`config.mk`:
```
export PLATFORM = ihp-sg13g2
export DESIGN_NAME = rsa_decrypt_engine
export DESIGN_NICKNAME = d
export VERILOG_FILES = /design/src/rtl/rsa_pkg.sv /design/src/rtl/rsa_modmul_seq.sv /design/src/rtl/rsa_decrypt_engine.sv
export SDC_FILE = /design/constraint.sdc
export NUM_CORES = 1
export LEC_CHECK = 0
export BUFFER_PORTS_ARGS = -buffer_cell sg13g2_buf_2
export CAP_MARGIN = 20
export CORE_MARGIN = 25
export CORE_UTILIZATION = 45
export CTS_CLUSTER_SIZE = 7
export DETAILED_ROUTE_END_ITERATION = 8
export PLACE_DENSITY = 0.6
export SYNTH_ARGS = -nofsm -noshare
export SYNTH_HDL_FRONTEND = slang
export SYNTH_SLANG_ARGS = --single-unit
```
`constraint.sdc`:
```
create_clock -name clk -period 6.94 [get_ports clk]
set_input_delay 0.347 -clock clk [delete_from_list [all_inputs] [get_ports clk]]
set_output_delay 0.347 -clock clk [all_outputs]
set_load 0.02 [all_outputs]
```
`src/rtl/rsa_pkg.sv`:
```
// Shared constants and types for the RSA decryption engine.
package rsa_pkg;
   localparam int W = 16;
   localparam int RED_CYCLES = 1 + 2*W;
   localparam int IW = $clog2(W);
   localparam int CW = $clog2(2*W);

   typedef logic [W-1:0] word_t;
   typedef logic [2*W-1:0] dword_t;
   typedef logic [IW-1:0] idx_t;
   typedef logic [CW-1:0] cnt_t;

   typedef enum logic [2:0] {
      IDLE,
      PREP,
      SQR,
      MUL,
      DONE
   } state_t;
endpackage

```
`src/rtl/rsa_modmul_seq.sv`:
```
// Sequential a*b mod n: one product-load cycle, then one restoring
// quotient bit per cycle, MSB first. done pulses once r is final.
module rsa_modmul_seq
   import rsa_pkg::*;
(
   input  logic  clk,
   input  logic  rst_n,
   input  logic  start,
   input  word_t a,
   input  word_t b,
   input  word_t n,
   output logic  done,
   output word_t r
);
   dword_t     prod;
   word_t      rem;
   word_t      n_q;
   cnt_t       cnt;
   logic       run;
   logic [W:0] sh;
   word_t      diff;
   logic       ge;

   // rem < n keeps sh < 2n, so the difference always fits in W bits
   always_comb begin
      sh   = {rem, prod[2*W-1]};
      ge   = sh >= {1'b0, n_q};
      diff = sh[W-1:0] - n_q;
   end

   always_ff @(posedge clk or negedge rst_n) begin
      if (!rst_n) begin
         prod <= '0;
         rem  <= '0;
         n_q  <= '0;
         cnt  <= '0;
         run  <= 1'b0;
         done <= 1'b0;
      end else begin
         done <= 1'b0;
         if (start) begin
            prod <= dword_t'(a) * dword_t'(b);
            rem  <= '0;
            n_q  <= n;
            cnt  <= '0;
            run  <= 1'b1;
         end else if (run) begin
            prod <= prod << 1;
            rem  <= ge ? diff : sh[W-1:0];
            cnt  <= cnt + cnt_t'(1);
            if (cnt == cnt_t'(RED_CYCLES - 2)) begin
               run  <= 1'b0;
               done <= 1'b1;
            end
         end
      end
   end

   assign r = rem;
endmodule

```
`src/rtl/rsa_decrypt_engine.sv`:
```
// RSA decryption core: plain = cipher^d mod n, left-to-right
// square-and-multiply over a shared sequential modular multiplier.
module rsa_decrypt_engine
   import rsa_pkg::*;
(
   input  logic  clk,
   input  logic  rst_n,
   input  logic  in_valid,
   output logic  in_ready,
   input  word_t cipher,
   input  word_t priv_d,
   input  word_t mod_n,
   output logic  out_valid,
   input  logic  out_ready,
   output word_t plain,
   output logic  err,
   output logic  busy
);
   state_t state, state_nx;
   word_t  acc, acc_nx;
   word_t  base, base_nx;
   word_t  d_q, d_nx;
   word_t  n_q, n_nx;
   idx_t   idx, idx_nx;
   logic   err_q, err_nx;

   logic   mm_start;
   word_t  mm_a, mm_b, mm_n;
   logic   mm_done;
   word_t  mm_r;

   rsa_modmul_seq u_mm (
      .clk   (clk),
      .rst_n (rst_n),
      .start (mm_start),
      .a     (mm_a),
      .b     (mm_b),
      .n     (mm_n),
      .done  (mm_done),
      .r     (mm_r)
   );

   // Each multiply is kicked on the edge the previous one retires,
   // so operands come from the freshly computed acc_nx.
   always_comb begin
      state_nx = state;
      acc_nx   = acc;
      base_nx  = base;
      d_nx     = d_q;
      n_nx     = n_q;
      idx_nx   = idx;
      err_nx   = err_q;
      mm_start = 1'b0;
      mm_a     = '0;
      mm_b     = '0;
      mm_n     = n_q;
      unique case (state)
         IDLE: begin
            if (in_valid) begin
               d_nx   = priv_d;
               n_nx   = mod_n;
               idx_nx = idx_t'(W - 1);
               if (mod_n < word_t'(2)) begin
                  state_nx = DONE;
                  err_nx   = 1'b1;
                  acc_nx   = '0;
               end else begin
                  state_nx = PREP;
                  err_nx   = 1'b0;
                  acc_nx   = word_t'(1);
                  mm_start = 1'b1;
                  mm_a     = cipher;
                  mm_b     = word_t'(1);
                  mm_n     = mod_n;
               end
            end
         end
         PREP: begin
            if (mm_done) begin
               base_nx  = mm_r;
               state_nx = SQR;
               mm_start = 1'b1;
               mm_a     = acc;
               mm_b     = acc;
            end
         end
         SQR: begin
            if (mm_done) begin
               acc_nx   = mm_r;
               state_nx = MUL;
               mm_start = 1'b1;
               mm_a     = mm_r;
               mm_b     = base;
            end
         end
         MUL: begin
            if (mm_done) begin
               if (d_q[idx]) acc_nx = mm_r;
               if (idx == '0) begin
                  state_nx = DONE;
               end else begin
                  idx_nx   = idx - idx_t'(1);
                  state_nx = SQR;
                  mm_start = 1'b1;
                  mm_a     = acc_nx;
                  mm_b     = acc_nx;
               end
            end
         end
         DONE: begin
            if (out_ready) state_nx = IDLE;
         end
         default: state_nx = IDLE;
      endcase
   end

   always_ff @(posedge clk or negedge rst_n) begin
      if (!rst_n) begin
         state <= IDLE;
         acc   <= '0;
         base  <= '0;
         d_q   <= '0;
         n_q   <= '0;
         idx   <= '0;
         err_q <= 1'b0;
      end else begin
         state <= state_nx;
         acc   <= acc_nx;
         base  <= base_nx;
         d_q   <= d_nx;
         n_q   <= n_nx;
         idx   <= idx_nx;
         err_q <= err_nx;
      end
   end

   assign in_ready  = (state == IDLE);
   assign busy      = (state != IDLE);
   assign out_valid = (state == DONE);
   assign plain     = out_valid ? acc : '0;
   assign err       = out_valid & err_q;
endmodule

```
Yosys cells after proc, flatten, opt, wreduce, memory -nomap -nowiden
Cells that the tools add are included.

operators by class
  multiplexer cells = 54
  add/subtract/negate cells = 3
  shifts and indexed selects = 0
  multipliers = 1
  equal/unequal tests = 11
  magnitude comparators = 3
  reduce and logical (&&, ||, !) cells = 12
  bitwise gates (word level) = 1
  div/mod/pow operators = 0

operators with widths
  cell                                                                            number
  16-bit two-way mux                                                              18
  16-bit case mux with 4 select lines                                             2
  32-bit two-way mux                                                              2
  16-bit case mux with 3 select lines                                             1
  16-bit by 16-bit multiplier with 32-bit output                                  1
  3-bit two-way mux                                                               7
  17-bit by 16-bit >= comparator with 1-bit output                                1
  16-bit by 2-bit less-than comparator with 1-bit output (second input constant)  1
  16-bit subtractor                                                               1
  1-bit two-way mux                                                               15
  3-bit case mux with 5 select lines                                              1
  4-bit two-way mux                                                               3
  5-bit two-way mux                                                               2
  2-bit by 1-bit inequality test with 1-bit output (second input constant)        4
  4-bit case mux with 2 select lines                                              1
  4-bit AND reduction                                                             2
  3-bit by 2-bit == test with 1-bit output (second input constant)                2
  3-bit nonzero test                                                              2
  5-bit by 1-bit adder with 5-bit output (second input constant)                  1
  5-bit == test (second input constant)                                           1
  4-bit by 5-bit less-than comparator with 1-bit output (second input constant)   1
  5-bit AND reduction                                                             1
  1-bit binary-select mux with 4-bit select                                       1
  4-bit zero test                                                                 1
  other kinds (10)                                                                13

storage, ports and cells
  memories = 0
  output and inout bits = 20
  bits in registers = 143
  word-level logic and storage cells = 98
  memory bits (writable) = 0
  latch bits = 0
  ROM bits = 0
  bits of input ports = 52

Longest topological paths before layout
Gate-level depths: netlist of run 1.

  depth in word-level cells = 8
  gate-level depth with buffers = 46
  gate-level depth less buffers = 28

Hierarchy
From an unflattened synthesis of run 1, not the netlist that was laid out.

second synthesis, totals
  cell total of the unflattened synthesis = 2858
  area total of the unflattened synthesis = 34884.4 µm²

by module, submodules not included
  module              area each (µm²)  cells an instance  seq. area each (µm²)  instances
  rsa_modmul_seq      27478.7          2448               3478.2                1
  rsa_decrypt_engine  7405.7           410                3527.2                1

Worst setup path before layout of run 1
Ideal clock, no wire load.

  path kind = register to register
  start point = register idx[0]
  end point = register u_mm.prod[29]
  setup slack = 2.067 ns
  period minus slack after synthesis = 4.873 ns
  buffers on the path = 16
  data required time = 6.802 ns
  stages on the path, launching flop included = 45
  arrival = 4.735 ns
  cell sequence = dfrbpq_1 -> buf_16 -> or2_2 -> buf_8 -> o21ai_1 -> buf_4 -> or3_1 -> buf_8 -> buf_16 -> nand4_1 -> buf_2 -> and3_2 -> buf_4 -> a221oi_1 -> or3_1 -> buf_2 -> a21o_1 -> buf_2 -> (+9 left out) -> buf_4 -> a221oi_1 -> a221oi_1 -> or4_1 -> buf_4 -> a221oi_1 -> buf_2 -> o21ai_1 -> a21oi_2 -> o21ai_1 -> buf_4 -> nand4_1 -> nand4_1 -> buf_4 -> o21ai_1 -> a22oi_1 -> or2_1 -> a221oi_1

on the way
  longest elaborated chain between the ends = 8

RTL lines
  what                                            line                       RTL
  from (decl)                                     rsa_decrypt_engine.sv:24   idx_t idx, idx_nx;
  from (signal assigned)                          rsa_decrypt_engine.sv:132  idx <= idx_nx;
  1-bit binary-select mux with 4-bit select       rsa_decrypt_engine.sv:98   if (d_q[idx]) acc_nx = mm_r;
  1-bit two-way mux (implied by the code)         rsa_decrypt_engine.sv:98
  16-bit two-way mux                              rsa_decrypt_engine.sv:98
  16-bit two-way mux                              rsa_decrypt_engine.sv:99   if (idx == '0) begin
  16-bit two-way mux                              rsa_decrypt_engine.sv:97   if (mm_done) begin
  16-bit case mux with 4 select lines             rsa_decrypt_engine.sv:57   unique case (state)
  16-bit by 16-bit multiplier with 32-bit output  rsa_modmul_seq.sv:42       prod <= dword_t'(a) * dword_t'(b);
  32-bit two-way mux                              rsa_modmul_seq.sv:41       if (start) begin
  to (signal assigned)                            rsa_modmul_seq.sv:42
  to (signal assigned)                            rsa_modmul_seq.sv:48       prod <= prod << 1;
  to (decl)                                       rsa_modmul_seq.sv:15       dword_t prod;

Several ways; a longest one is shown, not always the timed one. The select of a mux whose other input is x is not followed.
A chain may end at the register's enable or synchronous reset.

Worst setup path after layout of run 1
  start point = register idx[2]
  end point = register u_mm.prod[31]

Same word-level chain as after synthesis.

==> results of run 1 <==
[synth_stat cells]
master / number
sg13g2_or3_1: 36
sg13g2_and2_1: 74
sg13g2_nor3_1: 69
sg13g2_nand2_1: 344
sg13g2_buf_1: 210
sg13g2_mux2_1: 58
sg13g2_or2_1: 37
sg13g2_o21ai_1: 309
sg13g2_a21o_1: 96
sg13g2_nor2b_2: 2
sg13g2_nand3b_1: 11
sg13g2_a221oi_1: 63
sg13g2_buf_8: 24
sg13g2_and3_1: 36
sg13g2_a21oi_2: 11
sg13g2_a21oi_1: 248
sg13g2_nand2_2: 3
sg13g2_nor2_1: 291
sg13g2_nor4_1: 19
sg13g2_inv_1: 111
sg13g2_a21o_2: 1
sg13g2_a22oi_1: 106
sg13g2_and3_2: 5
sg13g2_or4_1: 10
sg13g2_buf_2: 71
sg13g2_nor2_2: 9
sg13g2_xor2_1: 117
sg13g2_nor3_2: 4
sg13g2_xnor2_1: 305
sg13g2_and4_1: 19
sg13g2_or3_2: 1
sg13g2_mux4_1: 2
sg13g2_nand4_1: 64
sg13g2_nor4_2: 3
sg13g2_and2_2: 1
sg13g2_buf_4: 59
sg13g2_dfrbpq_1: 143
sg13g2_nand2b_1: 51
sg13g2_buf_16: 9
sg13g2_or2_2: 1
sg13g2_nor2b_1: 40
sg13g2_nand3_1: 105
[layer usage]
layer / GRT usage (%) / up-vias / share of wire, %
Metal1: - / 10739 / -
Metal2: 22.80 / 9956 / 47
Metal3: 16.88 / 825 / 47
Metal4: 0.6422 / 32 / 6.0
Metal5: 0 / - / 0.21
[power groups by stage]
| stage | sequential [uW] | clock (uW) | combinational (uW) |
|---|---|---|---|
| after floorplan | 1460 | 0 | 943 |
| after global placement | 1570 | 0 | 996 |
| after detailed placement | 1570 | 0 | 1020 |
| after CTS | 1570 | 1430 | 1030 |
| after global routing | 1590 | 1480 | 1150 |
| final | 1570 | 1420 | 1030 |
[area by class of cell]
type / instances / area (um^2) / share of cell area, %
Clock buffer: 49 / 2223 / 5.788
Clock inverter: 15 / 81.65 / 0.2126
Inverter: 111 / 604.2 / 1.574
Multi-Input combinational cell: 2551 / 26550 / 69.15
Sequential cell: 143 / 7005 / 18.24
Timing Repair Buffer: 247 / 1931 / 5.028
[placed cells by master (no fill, tap or decap), types with 63 or more instances in the layout]
master             n
sg13g2_a21o_1     96
sg13g2_nand4_1    64
sg13g2_and2_1     74
sg13g2_a22oi_1   106
sg13g2_inv_1     126
sg13g2_o21ai_1   309
sg13g2_a21oi_1   248
sg13g2_xor2_1    117
sg13g2_buf_1     174
sg13g2_nor3_1     69
sg13g2_buf_2      72
sg13g2_xnor2_1   305
sg13g2_nand2_1   344
sg13g2_dfrbpq_1  143
sg13g2_a221oi_1   63
sg13g2_nor2_1    291
sg13g2_nand3_1   105
[stage by stage]
step | total power, uW | setup WS, ns | area (um^2)
after floorplan | 2406 | 2.067 | 38160
after global placement | 2566 | 0.6703 | 36060
after detailed placement | 2595 | 0.5522 | 36060
after CTS | 4029 | 0.5214 | 38360
after global routing | 4223 | 0.1181 | 38400
final | 4023 | 0.6855 | 38400
[repair_timing]
item / 4_1_cts / 5_1_grt
setup buffers: 0 / 4
endpoints found under the setup margin: 0 / 3
resized for setup: 0 / 0
[sequential cells by signal, summed over array words and instances, names as in the netlist, 3 cells and up]
register   cells
u_mm.prod     32
acc           16
base          16
d_q           16
n_q           16
u_mm.n_q      16
u_mm.r        16
u_mm.cnt       5
idx            4
state          3
[cell families (layout without fill, tap and decap cells)]
| family | count (synthesis) | in the layout | synth area share, % |
|---|---|---|---|
| xor gates and xnor gates | 422 | 422 | 16.05 |
| buffers and inverters | 484 | 422 | 12.06 |
| and+or+nand+nor | 1235 | 1235 | 28.26 |
| muxes | 60 | 60 | 2.958 |
| AOI/OAI and AO/OA | 834 | 834 | 22.30 |
| DFF | 143 | 143 | 18.36 |
[worst max-delay path by stage]
stage | to | slack (ns) | cells after the start
global route | u_mm.prod[31] | 0.12 | 34
detailed placement | u_mm.prod[29] | 0.55 | 32
global placement | u_mm.prod[29] | 0.67 | 31
floorplan | u_mm.prod[29] | 2.07 | 44
CTS | u_mm.prod[29] | 0.52 | 32
finish | u_mm.prod[31] | 0.69 | 34
==> reports/results.txt, run 1 <==
The setup path with the least slack is of type reg -> reg. In this run, distinct cell masters in the synthesized netlist total 42. The max-slew headroom at the worst pin was 67.47%. The total CTS buffers came out at 49.

The largest single stage delay on the critical path is 0.39 ns. The checks that failed: fanout limit. In this run the power spent charging and discharging nets is 1204 uW. The run finished, with violations left. The violation count after the first detailed-route iteration was 1435.

The total count of max-transition violations in the final report is 0. In this run the critical register-to-register path is captured at u_mm.prod[31]. The first global-routing pass estimated 138400 um of wire. After detailed routing, the average wire length per cell comes to 29.00 um.

Area share of the largest cell type after synthesis: 18.36%. The total global routing overflow was 0. Of the total power, the clock network draws 35.4%. Wire segments on Metal4 add up to 5451 um in the final route.

The design internal power is 2817 uW, and the global placer's final weighted congestion is 0.5352. The run gives 0.1599 GHz as the highest attainable clock frequency. The kind of start point of the critical path is a register. Max-cap violations in this run came to 0.

Compared with the post-synthesis result, the final layout area differs by 0.6180%. The maximum clock insertion buffer count was 3; the routed length on Metal2 was 42460 um. Wire segments on Metal3 add up to 42260 um in the final route. Hold repair after CTS inserted 0 buffers.

For this run, the detailed router's first-pass iteration total came to 5. The clock arrives with 0.01887 ns of skew. The depth of the CTS H-tree was 5. The class of the worst hold path is in -> reg. Of the total power, the share spent switching nets is 29.92%.

After synthesis, flip-flops and latches occupy 18.36% of the total area. The floorplan step defined a die boundary enclosing 116400 um^2. Summed over all cells, the static leakage comes to 2.990 uW. The residual DRC count was 0. TritonCTS built the clock tree. The run gives 20887 as the number of global-route vias before repair. Buffers placed on the I/O ports in this run total 71. For the count of boundary I/O pins, the log shows 72.

The run gives 90370 um as the post-detailed-routing wire length. VDD sags by at most 2447 uV. CTS saw 143 sinks. The tools report the first element of the critical path as idx[2].

The net count of the finished layout is 3155. The via count is 21552. The clock transition time at the flip-flop clock pins of the worst setup and hold paths is 0.02 ns. The count of synthesis-stage warnings from yosys was 1; the die span in x was 341.2 um. Across all register-to-register paths, the minimum setup slack is 0.69 ns.

The run gives 0.2314 ns as the tightest hold margin. Top cell type by total area after synthesis: sg13g2_dfrbpq_1. The number of antenna-violating nets in the routed design is 0. Total setup violations reported at the end of the flow: 0. At the pin with the least slew margin, the transition time is 0.8155 ns. Counting every net in the synthesized netlist gives 3230.

The worst reg2reg path startpoint is idx[2]. The kind of cell with the highest combined delay along the critical path is compound AO/OA/AOI/OAI gates. In the final layout, the share of cells above drive strength 1 is 5.231%. The kind of capture point of the worst setup path is a register.

The run gives 6.42 ns as the data arrival time of the critical path. The path with the worst hold slack has its endpoint at d_q[13]. Most frequent cell on the critical path: sg13g2_o21ai_1. The floorplan has 76 rows. The run gives 7.11 ns as the data required time of the critical path. The HPWL after detailed placement is 74470 um.

In this run, synthesis produced a sequential element count of 143. The startpoint of the most critical hold path is priv_d[13]. At the end of the flow the core is filled with cells to 46.03%. For the initial antenna violation count, the log shows 0.

The post-synthesis instance area was 38160 um^2. Once the floorplan was initialized, standard cells occupied 45.74% of the core. A synthesized cell averages 12.01 um^2. After layout, the worst path uses 90.12% of the clock period. The count of buffer and inverter cells on the critical path is 6, and the sum of negative setup slack is 0 ns. Setup repair after global routing left no endpoint under its margin.

The hold-critical path depth came out at 2. The number of fill cells was 5214. The number of hold violations in the final report is 0, and the final critical-path required period is 6.255 ns. The final cell count without fillers came out at 3116. The die is 341.2 um tall.

Number of max-fanout violations in the final report: 1. Clock latency on the worst-skew pair, taken at its later pin, is 0.31 ns. In this run the standard cell core region covers 83430 um^2.

Of all nets on the critical path, the largest fanout is 8. For this design the ratio of total power to cell area is 104.8 nW/um^2. In this run the clock root is driven by a sg13g2_buf_16. Entering global routing, the biggest net connects 17 pins. Synthesis produced a netlist whose cell count is 3178.

The count of antenna diodes in the layout was 0. Among all stages on the critical path, the largest delay is contributed by sg13g2_o21ai_1. The number of placed instances, taps included, is 3048. In the routed layout, each cell is associated on average with a via count of 6.917.

The count of cells along the worst register-to-register path is 34. The tools report the total number of tap cells as 0. The share of total power dissipated in combinational logic is 25.7%.

Global routing consumed, over all layers together, 9.929% of the routing resources. Of the total power, registers draw 38.9%. By area the synthesized netlist is led by sg13g2_dfrbpq_1, sg13g2_xnor2_1, sg13g2_o21ai_1, sg13g2_nand2_1, sg13g2_a21oi_1.
No activity file was read; power rests on OpenSTA's default activity.
==> inputs of run 2 (changes only) <==
- clock period: 6.94 -> 6.1 ns (I/O delays scaled with it)
==> reports/results.txt, run 2 (same netlist as run 1, synthesis figures left out) <==
The global placer's final weighted congestion came out at 0.5102 (was 0.5352). The class of the worst hold path was in -> reg (unchanged). The tools report the number of max-fanout violations in the final report as 1 (unchanged). The startpoint-to-endpoint class of the critical path was reg -> reg (unchanged). The tools report the kind of capture point of the worst setup path as a register (unchanged). The power density over the cells was 117.7 nW/um^2 (was 104.8 nW/um^2); the number of hold violations in the final report was 0 (unchanged). For the violation count after the first detailed-route iteration, the log shows 1544 (was 1435).

For the highest attainable clock frequency, the log shows 0.1729 GHz (was 0.1599 GHz). Design internal power: 3237 uW (was 2817 uW). The tools report the worst reg2reg path endpoint as u_mm.prod[29] (was u_mm.prod[31]). The leakage component of the power was 2.943 uW (was 2.990 uW).

The count of cells along the worst register-to-register path is 32 (was 34), and the maximum number of pins on one net before global-route repair is 17 (unchanged). The startpoint of the most critical hold path was priv_d[0] (was priv_d[13]). The die span in x was 341.2 um (unchanged); the final standard cell area without fillers was 39410 um^2 (was 38400 um^2). The most common library cell in the layout ignoring fill and taps was sg13g2_nand2_1 (unchanged).

For the cell row count, the log shows 76 (unchanged). The cell with the largest stage delay on the worst path is sg13g2_a221oi_1 (was sg13g2_o21ai_1). The count of boundary I/O pins was 72 (unchanged); the power dissipated by switching net loads was 1397 uW (was 1204 uW).

Residual DRC count: 0 (unchanged). For the sum of negative setup slack, the log shows 0 ns (unchanged). The final critical-path required period is 5.785 ns (was 6.255 ns), and the depth of the CTS H-tree is 5 (unchanged). Root buffer selected by CTS: sg13g2_buf_16 (unchanged).

The number of global-route vias before repair came out at 21075 (was 20887). The share of total power in sequential cells is 38.6% (was 38.9%), and the count of antenna diodes in the layout is 0 (unchanged). The number of port buffers is 71 (unchanged), and the critical path's largest stage delay is 0.37 ns (was 0.39 ns). The die height is 341.2 um (unchanged).

The clock transition time at the flip-flop clock pins of the worst setup and hold paths was 0.02 ns (about the same); the final cycle utilization of the critical path was 94.83% (was 90.12%). The via count was 22177 (was 21552). The total setup violations reported at the end of the flow was 0 (unchanged). The setup skew after layout came out at 0.009296 ns (was 0.01887 ns). The flow ran to the end, but the final reports show violations.

Commonest non-fill, non-tap cells in the layout: sg13g2_nand2_1, sg13g2_o21ai_1, sg13g2_xnor2_1 (unchanged). The post-detailed-routing wire length is 91470 um (was 90370 um), and the initial core utilization is 45.74% (unchanged). The max-capacitance violation count was 0 (unchanged).

The proportion of power drawn by combinational gates is 26.3% (was 25.7%). Number of flip-flops in the largest register: 32 (unchanged). The kind of start point of the critical path is a register (unchanged). The run gives 6.26 ns (was 7.11 ns) as the data required time of the critical path. TritonCTS built the clock tree.

The total global routing overflow is 0 (unchanged), and the wire length per cell is 28.35 um (was 29.00 um). The number of buffers inserted by hold repair at cts came out at 0 (unchanged). The run gives 0 (unchanged) as the total count of max-transition violations in the final report. The synthesis-to-finish area growth came out at 3.262% (was 0.6180%).

For the total power, the log shows 4637 uW (was 4023 uW). The data arrival time of the critical path is 5.95 ns (was 6.42 ns). The hold-critical path depth came out at 2 (unchanged).

The max-slew headroom at the worst pin was 66.47% (was 67.47%). The reg2reg setup slack came out at 0.32 ns (was 0.69 ns). The clock latency reported for the late side of the worst-skew pair is 0.30 ns (was 0.31 ns), and the switching part of the total power is 30.13% (was 29.92%). The routed via count divided by cell count is 6.874 (was 6.917). The total CTS buffers is 49 (unchanged). The total number of tap cells is 0 (unchanged), and the instance area after placement is 36280 um^2 (was 36060 um^2). The tools report the end point of the most critical hold path as d_q[0] (was d_q[13]).

Largest register by flop count: u_mm.prod (unchanged). The area of the die came out at 116400 um^2 (unchanged). The logs give 9.959% (was 9.929%) for the global-route usage over all layers and 35.1% (was 35.4%) for the part of the total power dissipated in the clock network. The final setup slack of the worst path is 0.3154 ns (was 0.6855 ns). The tools report the first-pass GRT wire length as 138500 um (was 138400 um). Worst reg2reg path startpoint: idx[0] (was idx[2]). Number of nets at the end of the flow: 3265 (was 3155).

The worst-case vdd ir drop is 4788 uV (was 2447 uV). Violations in the final reports: fanout limit (unchanged). The share of cells above drive strength 1 was 6.789% (was 5.231%); the number of antenna-violating nets in the routed design was 0 (unchanged). The tools report the CTS sink count as 143 (unchanged).

The maximum clock insertion buffer count was 3 (unchanged); the worst slack after detailed placement was 0.01326 ns (was 0.5522 ns). The count of TritonRoute iterations in the first routing pass is 5 (unchanged). The measured slew at the worst slew-check pin works out to 0.8407 ns (was 0.8155 ns). The initial antenna violation count came out at 0 (unchanged). The HPWL reported at the end of detailed placement is 74940 um (was 74470 um). The maximum fanout count along the critical path is 6 (was 8). The placeable core region came out at 83430 um^2 (unchanged).
## run 2: cell count changes in the layout (fill, tap and decap cells not counted), moves of 3 or more
cell           previous run  this run
sg13g2_and4_1            19        16
sg13g2_and4_2             0         3
sg13g2_buf_1            174       246
sg13g2_buf_2             72       105
sg13g2_buf_8              0         3
sg13g2_nor3_1            69        64
sg13g2_nor3_2             4         9
## run 2: cell type report
type / count / area, um^2
clock buffers: 49 / 2223
multi-input cells: 2551 / 26640
fillers: 5163 / 44020
inverters: 111 / 604.2
flip-flops and latches: 143 / 7007
repair buffers: 357 / 2852
clock inverters: 15 / 81.65
## run 2: through the flow
stage | utilization [%] | hold WS, ns | std cells
2_1_floorplan | - | 0.2616 | 3178
3_3_place_gp | 43.49 | 0.2756 | 3078
3_5_place_dp | 43.49 | 0.2798 | 3078
4_1_cts | 46.26 | 0.1213 | 3143
5_1_grt | 47.24 | 0.1403 | 3226
6_report | 47.24 | 0.1906 | 3226
## run 2: repair_timing
action                     4_1_cts  5_1_grt
gates resized for setup          0       31
setup buffers                    1       83
pin swaps                        1       46
setup endpoints to repair        3        9
## run 2: worst max-delay path by stage
stage | to | slack, ns | from
6_report | u_mm.prod[29] | 0.32 | idx[0]
5_1_grt | u_mm.prod[27] | -0.09 | idx[0]
4_1_cts | u_mm.prod[27] | 0.004 | idx[2]
3_5_place_dp | u_mm.prod[27] | 0.01 | mod_n[12]
3_3_place_gp | u_mm.prod[29] | 0.13 | mod_n[12]
2_1_floorplan | u_mm.prod[29] | 1.23 | idx[0]
## run 2: per-layer routing
metal / GRT usage, % / routed length (um) / part of all wire, %
Metal5: 0.02923 / 149 / 0.16
Metal4: 0.3592 / 6052 / 6.6
Metal3: 16.64 / 42090 / 46
Metal2: 23.48 / 43180 / 47
## run 2: power groups by stage
stage | Combinational, uW | Sequential [uW] | Clock (uW)
after floorplan | 1070 | 1670 | 0
after global placement | 1130 | 1790 | 0
after detailed placement | 1160 | 1800 | 0
after CTS | 1160 | 1790 | 1640
after global routing | 1350 | 1820 | 1690
final | 1220 | 1790 | 1630
## run 2: critical path, delay by kind of cell (launching register included)
| family | cells | cell delay (ns) |
|---|---|---|
| simple gates | 13 | 2.26 |
| flops | 1 | 0.21 |
| xor+xnor | 1 | 0.18 |
| compound gates | 14 | 2.51 |
| buf+inv | 4 | 0.49 |
